--- config.mk ---
export PLATFORM = ihp-sg13g2
export DESIGN_NAME = nlfsr_step_sequencer
export DESIGN_NICKNAME = d
export VERILOG_FILES = /design/src/rtl/nlfsr_step_sequencer.sv
export SDC_FILE = /design/constraint.sdc
export NUM_CORES = 1
export LEC_CHECK = 0
export BUFFER_PORTS_ARGS = -buffer_cell sg13g2_buf_1
export CAP_MARGIN = 0
export CORE_AREA = 25 25 88 91
export DETAILED_ROUTE_END_ITERATION = 7
export DIE_AREA = 0 0 113 116
export SLEW_MARGIN = 25
export SYNTH_ARGS = -nofsm -noshare
export SYNTH_HDL_FRONTEND = slang
export SYNTH_SLANG_ARGS = --single-unit
export TNS_END_PERCENT = 100
--- constraint.sdc ---
create_clock -name io_in -period 1.8 [get_ports io_in]
set_clock_uncertainty 0.15 [all_clocks]
set_input_delay 0 -clock io_in [delete_from_list [all_inputs] [get_ports io_in]]
set_output_delay 0 -clock io_in [all_outputs]
set_load 0.03 [all_outputs]
--- src/rtl/nlfsr_step_sequencer.sv ---
// Clocked sequencer for the 4-bit XOR/NOR nonlinear feedback network (LOAD seed / RUN N steps).
// Latency: LOAD visible 1 cycle after the start edge; RUN N steps finishes N cycles after busy rises.
// Backpressure: none. Start edges during RUN are dropped, not queued. NLFSR_STUCK_DETECT_EN enables the fixed-point abort.
module nlfsr_step_sequencer (
  input  logic [7:0] io_in,
  output logic [7:0] io_out
);

  typedef enum logic [1:0] {
    ST_IDLE = 2'd0,
    ST_RUN  = 2'd1,
    ST_DONE = 2'd2
  } state_e;

  logic       clk;
  logic       rst_n;
  logic       start_in;
  logic       mode_in;
  logic [3:0] arg_in;

  assign clk      = io_in[0];
  assign rst_n    = io_in[1];
  assign start_in = io_in[2];
  assign mode_in  = io_in[3];
  assign arg_in   = io_in[7:4];

  state_e     state_q, state_d;
  logic [3:0] q_q,     q_d;
  logic [4:0] cnt_q,   cnt_d;
  logic       busy_q,  busy_d;
  logic       done_q,  done_d;
  logic       start_q, start_d;
  logic       start_edge;
  logic [3:0] q_next;
  logic       fixed_pt;
`ifdef NLFSR_STUCK_DETECT_EN
  logic       stuck_q, stuck_d;
`endif

  // One network step; n3 and n2 are reused inside the same step for n1 and n0.
  function automatic logic [3:0] step_f(input logic [3:0] s);
    logic n3, n2, n1, n0;
    n3 = s[0] ^ ~(s[3] | s[2]);
    n2 = s[3] ^ ~(s[2] | s[1]);
    n1 = s[2] ^ ~(s[1] | n3);
    n0 = s[1] ^ ~(n3 | n2);
    return {n3, n2, n1, n0};
  endfunction

  assign start_edge = start_in & ~start_q;
  assign q_next     = step_f(q_q);

`ifdef NLFSR_STUCK_DETECT_EN
  assign fixed_pt = (q_next == q_q);
`else
  assign fixed_pt = 1'b0;
`endif

  // Next-state and datapath: accept commands in IDLE/DONE, step the network in RUN.
  always_comb begin
    state_d = state_q;
    q_d     = q_q;
    cnt_d   = cnt_q;
    busy_d  = busy_q;
    done_d  = done_q;
    start_d = start_in;
`ifdef NLFSR_STUCK_DETECT_EN
    stuck_d = stuck_q;
`endif
    case (state_q)
      ST_IDLE, ST_DONE: begin
        if (start_edge) begin
`ifdef NLFSR_STUCK_DETECT_EN
          stuck_d = 1'b0;
`endif
          if (!mode_in) begin
            q_d     = arg_in;
            done_d  = 1'b1;
            state_d = ST_DONE;
          end else begin
            cnt_d   = (arg_in == 4'd0) ? 5'd16 : {1'b0, arg_in};
            busy_d  = 1'b1;
            done_d  = 1'b0;
            state_d = ST_RUN;
          end
        end
      end
      ST_RUN: begin
        if (fixed_pt) begin
          // Network cannot move any further: stop early, leave q as is.
          busy_d  = 1'b0;
          done_d  = 1'b1;
          cnt_d   = 5'd0;
          state_d = ST_DONE;
`ifdef NLFSR_STUCK_DETECT_EN
          stuck_d = 1'b1;
`endif
        end else begin
          q_d   = q_next;
          cnt_d = cnt_q - 5'd1;
          if (cnt_q == 5'd1) begin
            busy_d  = 1'b0;
            done_d  = 1'b1;
            state_d = ST_DONE;
          end
        end
      end
      default: begin
        state_d = ST_IDLE;
      end
    endcase
  end

  // State registers with synchronous active-low reset.
  always_ff @(posedge clk) begin
    if (!rst_n) begin
      state_q <= ST_IDLE;
      q_q     <= 4'd0;
      cnt_q   <= 5'd0;
      busy_q  <= 1'b0;
      done_q  <= 1'b0;
      start_q <= 1'b0;
`ifdef NLFSR_STUCK_DETECT_EN
      stuck_q <= 1'b0;
`endif
    end else begin
      state_q <= state_d;
      q_q     <= q_d;
      cnt_q   <= cnt_d;
      busy_q  <= busy_d;
      done_q  <= done_d;
      start_q <= start_d;
`ifdef NLFSR_STUCK_DETECT_EN
      stuck_q <= stuck_d;
`endif
    end
  end

`ifdef NLFSR_STUCK_DETECT_EN
  assign io_out = {^q_q, stuck_q, done_q, busy_q, q_q};
`else
  assign io_out = {^q_q, 1'b0, done_q, busy_q, q_q};
`endif

endmodule

==> results of run 1 <==
==> layer usage <==
| layer | track usage | vias to the layer above |
|---|---|---|
| Metal5 | 0 | - |
| Metal4 | 0.0169 | 14 |
| Metal2 | 0.178 | 465 |
| Metal3 | 0.0829 | 141 |
| Metal1 | - | 507 |
==> path summary, 6_finish.rpt <==
path / endpoint / slack (ns)
max reg2reg: cnt_q[0] / 0.59
min: start_q / -0.06
max: q_q[0] / 0.06
min reg2reg: done_q / 0.18
==> area by class of cell <==
class                           instances  area, µm²  share of cell area
Sequential cell                        14        686               0.303
Timing Repair Buffer                    9       65.3              0.0289
Inverter                                5       27.2              0.0120
Multi-Input combinational cell         71        753               0.333
Tie cell                               15        109              0.0481
Clock inverter                         15       81.6              0.0361
Clock buffer                           59        541               0.239
==> sequential cells by signal, indices dropped and copies added (netlist names) <==
name,count
state_q,2
done_q,1
busy_q,1
start_q,1
q_q,4
cnt_q,5
==> kinds of logic (layout without fill, tap and decap cells) <==
logic type,count (synthesis),after routing,synth area share
compound gates,30,30,0.193
buf+inv,14,88,0.0558
flops,14,14,0.448
xor+xnor,5,5,0.0475
other cells,2,15,0.00949
mux,4,4,0.0498
simple gates,32,32,0.196
==> worst register-to-register path: stages, from the launching register on <==
cell and delay [ns]:
dfrbpq_1 0.24, nor2b_1 0.13, buf_2 0.12, and2_1 0.09, buf_2 0.08, buf_2 0.08
nand2_1 0.07, a221oi_1 0.13
==> power groups by stage <==
stage	sequential, mW	combinational, mW	clock [mW]
2_1_floorplan	0.604	0.120	0.317
3_3_place_gp	0.599	0.167	0.317
3_5_place_dp	0.602	0.172	0.317
4_1_cts	0.594	0.175	1.34
5_1_grt	0.600	0.192	1.50
6_report	0.594	0.173	1.36
==> placed cells by master (no fill, tap or decap) <==
cell / instances
a22oi_1: 2
nor4_1: 2
or3_1: 2
tiehi: 14
buf_4: 1
dfrbpq_1: 14
mux2_2: 2
a21oi_1: 12
nor2_2: 1
mux2_1: 2
xnor2_1: 3
nand4_1: 1
or2_1: 1
nor2b_2: 1
tielo: 1
buf_1: 17
nand2_1: 1
buf_2: 49
xor2_1: 2
buf_8: 1
a21o_1: 1
o21ai_1: 11
a21oi_2: 1
nand2b_1: 2
a221oi_1: 3
nand2_2: 2
and2_1: 4
nor3_1: 1
nor2_1: 6
nor2b_1: 2
nand3_1: 5
inv_1: 20
nand3b_1: 1
==> through the flow <==
step                      area [µm²]  std cells
after floorplan                 1620        114
after global placement          1650        118
after detailed placement        1650        118
after CTS                       2260        190
after global routing            2260        188
final                           2260        188
==> repair_timing <==
item | 4_1_cts | 5_1_grt
endpoints found under the setup margin | 3 | 4
pin swaps | 0 | 1
gates resized for setup | 1 | 2
endpoints found under the hold margin | 0 | 0
setup buffers | 0 | 0
==> metrics.yaml, run 1 <==
detailed_routing:
  via_per_inst: 5.99
  routed_wirelength_mm: 4.31
  dr.first_iter.drc_count: 285
  routed.top_layer: "Metal5"
  wl_per_cell_um: 22.9
  wirelength_metal2_mm: 1.91
  wl_metal4_um: 814
  drc: 0
  dr_total_vias: 1127
  first_pass_iters: 5
  ant_nets: 0
  wl_metal3_mm: 1.52
grt:
  grtUsageTotal: 0.0666
  grt_pass1_vias: 1081
  grt_max_degree: 9
  grt_pass1_wl_mm: 6.80
  antenna_found_initial: 0
  overflow: 0
floorplanning:
  die_w_um: 113
  coreArea_mm2: 0.00401
  taps: 0
  pin_count: 16
  dieArea_mm2: 0.0131
  start_util: 0.381
  rows: 17
  die_h_um: 116
worst_hold_path:
  hold_start: "io_in[2]"
  hp-class: "clk -> reg"
  min_path_cells: 3
yosys:
  synth_commonest_cells: "dfrbpq_1, a21oi_1, o21ai_1"
  ys_top_cells_by_area: "dfrbpq_1, a21oi_1, o21ai_1, nor2_1, inv_1"
  netlist.area_leader.share: 0.448
  synth_top_cell_by_area: "dfrbpq_1"
  syn_area_mm2: 0.00153
  syn_area_per_cell_um2: 15.1
  syn_inst: 101
  yosysWarnings: 1
  yosys_register_bits: 14
  synth_cell_types: 28
  yosysMostFrequentCell: "dfrbpq_1"
  seq_area_frac_synth: 0.448
  synth-main-ff-cell: "dfrbpq_1"
power_and_ir_drop:
  p_sw_frac: 0.354
  power_mw: 2.13
  power_frac_seq: 0.279
  power.internal_mw: 1.37
  p_comb_frac: 0.081
  p_switching_mw: 0.753
  clockPowerShare: 0.639
  p_per_area_mw_per_mm2: 940
  leakage_nw: 119
  peakVddDrop_mv: 7.55
sta:
  fanout_violations: 0
  slew_headroom: 0.905
  setup_violations: 0
  finalHoldViolations: 6
  worst_pin_slew_ns: 0.238
  fin_hold_ws_ns: -0.0617
  finalMaxSlewViolations: 0
  rsz0062_at_grt: "no"
  fin_setup_tns_ns: 0
  layout_setup_ws_ns: 0.0574
critical_path:
  worst-path-max-fanout: 5
  cp_slowest_stage_delay_ns: 0.16
  path_class: "clk -> reg"
  crit_buf_inv: 4
  endpoint_kind: "flop"
  slowest_stage: "mux2_1"
  cp.depth: 8
  r2r_cells: 7
  startpoint: "io_in[2]"
  crit_top_cell: "buf_2"
  crit_arrival_ns: 1.64
  crit_chain: "buf_2, buf_2, nor2b_2, nand2_2, buf_2, buf_2, mux2_1, a221oi_1"
  r2r-start: "state_q[0]"
  crit_family: "buffers and inverters"
  worst_ep_required_time_ns: 1.70
  cp-start-kind: "clock port"
outcome:
  violations: "hold timing"
  status: "finished with violations"
final_layout:
  antennaDiodeCount: 0
  finalNetCount: 186
  area_growth_pct: 47.9
  final_util: 0.564
  drive_gt1_frac: 0.309
  n_fill_cell: 235
placed_design:
  numPortBuffers: 7
  gp_congestion: 0.493
  dp_hpwl_mm: 2.25
  pre_cts_slack_ns: 0.164
clock_tree:
  cts-hold-fix-buffers: 0
  clk_latency_ns: 0.18
  path_clk_slew_ns: 0.08
  cts_tree: "done"
run:
  drv_cap: 0
(Power assumes the default switching activity.)
==> run 2: changes to the inputs <==
--- a/config.mk
+++ b/config.mk
@@ -10,6 +10,7 @@
 export CORE_AREA = 25 25 88 91
 export DETAILED_ROUTE_END_ITERATION = 7
 export DIE_AREA = 0 0 113 116
+export PLACE_DENSITY = 0.63
 export SLEW_MARGIN = 25
 export SYNTH_ARGS = -nofsm -noshare
 export SYNTH_HDL_FRONTEND = slang
==> metrics.yaml, run 2 (synthesis results as in run 1) <==
final_layout:
  layout_common_cells: "buf_2, inv_1, buf_1"
  antennaDiodeCount: 0
  largest_reg_flops: 5
  final_common_cell: "buf_2"
  stdcell_area_mm2: 0.00232
  largest-register: "cnt_q"
  largest_registers: "cnt_q (5), q_q (4), state_q (2)"
  seq_area_um2: 686
  n_fill_cell: 236
  drive_gt1_frac: 0.313
  area_growth_pct: 51.5
  multiInputGateArea_um2: 748
  finalNetCount: 190
sta:
  rsz0062_at_grt: "yes"
  setup_violations: 0
  fin_hold_ws_ns: -0.0638
  finalMaxSlewViolations: 0
  fanout_violations: 0
  worst_pin_slew_ns: 0.249
  slew_headroom: 0.901
  fin_setup_tns_ns: 0
  finalHoldViolations: 6
detailed_routing:
  drc: 0
  wl_per_cell_um: 24.0
  routed_wirelength_mm: 4.61
  dr_total_vias: 1171
  first_pass_iters: 4
  via_per_inst: 6.10
  dr.first_iter.drc_count: 237
  ant_nets: 0
power_and_ir_drop:
  p_per_area_mw_per_mm2: 971
  clockPowerShare: 0.661
  power.internal_mw: 1.44
  leakage_nw: 117
  p_switching_mw: 0.807
  power_frac_seq: 0.264
  peakVddDrop_mv: 13.0
  p_sw_frac: 0.359
  p_comb_frac: 0.075
floorplanning:
  pin_count: 16
  rows: 17
  coreArea_mm2: 0.00401
  taps: 0
  dieArea_mm2: 0.0131
  start_util: 0.381
  die_w_um: 113
  die_h_um: 116
grt:
  busiest_layer: "Metal2"
  metal2_usage: 0.188
  grtUsageTotal: 0.0705
  gr-usage-metal3: 0.0823
  grt_pass1_vias: 1116
  use_metal4: 0.0253
  grt_max_degree: 9
  overflow: 0
  grt_pass1_wl_mm: 7.07
  antenna_found_initial: 0
outcome:
  status: "finished with violations"
  violations: "hold timing"
run:
  drv_cap: 0
critical_path:
  cp-start-kind: "clock port"
  crit_arrival_ns: 1.68
  crit_chain: "buf_2, buf_2, nor2_2, buf_2, buf_2, nand2_2, buf_8, mux2_1, a221oi_1"
  worst_ep_required_time_ns: 1.69
  endpoint_kind: "flop"
  slowest_stage: "a221oi_1"
  cp_slowest_stage_delay_ns: 0.14
  crit_top_cell: "buf_2"
  worst-path-max-fanout: 2
  path_class: "clk -> reg"
placed_design:
  dp_hpwl_mm: 2.20
  placed_area_mm2: 0.00165
  numPortBuffers: 7
  gp_congestion: 0.493
worst_hold_path:
  hp-class: "clk -> reg"
clock_tree:
  cts_tree: "done"
  cts-hold-fix-buffers: 0
  clk_latency_ns: 0.18
  path_clk_slew_ns: 0.08
## run 2: cell types whose count changed in the layout (fill, tap and decap cells not counted), sizes merged
cell  change
buf       +2
inv       +2
## run 2: power by group through the flow
| stage | Clock, mW | Sequential, mW | Combinational, mW |
|---|---|---|---|
| final | 1.49 | 0.594 | 0.170 |
| after floorplan | 0.317 | 0.604 | 0.120 |
| after global placement | 0.317 | 0.600 | 0.168 |
| after CTS | 1.43 | 0.592 | 0.171 |
| after detailed placement | 0.317 | 0.601 | 0.170 |
| after global routing | 1.62 | 0.601 | 0.186 |
## run 2: what timing repair did
| item | in CTS | in global routing |
|---|---|---|
| pin swaps | 1 | 3 |
| setup buffers | 0 | 2 |
| endpoints found under the setup margin | 4 | 5 |
| resized for setup | 2 | 2 |
## run 2: worst paths after layout
check        startpoint       end  slack (ns)  cells after the start
max            io_in[3]    q_q[0]        0.02                      9
min            io_in[2]   start_q       -0.06                      3
max reg2reg  state_q[0]  cnt_q[0]        0.58                      7
min reg2reg      done_q    done_q        0.19                      2
## run 2: critical path, delay by kind of cell
family,cells,cell delay [ns]
buffers and inverters,5,0.39
AOI/OAI and AO/OA,1,0.14
and+or+nand+nor,2,0.12
muxes,1,0.12
## run 2: final cells by class
class                      count  area share
multi-input combinational     71       0.323
clock buffer                  61       0.254
tie                           15      0.0470
inverter                       5      0.0117
timing repair buffer           9      0.0282
sequential                    14       0.296
clock inverter                17      0.0407
## run 2: metrics by stage
step	utilization	power [mW]	instances	setup slack, ns
final	0.578	2.25	192	0.0179
after global routing	0.578	2.41	192	-0.0221
after CTS	0.574	2.19	192	0.00668
after detailed placement	0.412	1.09	118	0.164
after global placement	0.412	1.08	118	0.165
after floorplan	-	1.04	114	0.165
## run 2: metal layers
layer	wire length, µm	share of wire
Metal2	1980	0.43
Metal3	1580	0.34
Metal4	1000	0.22
Metal5	51	0.011
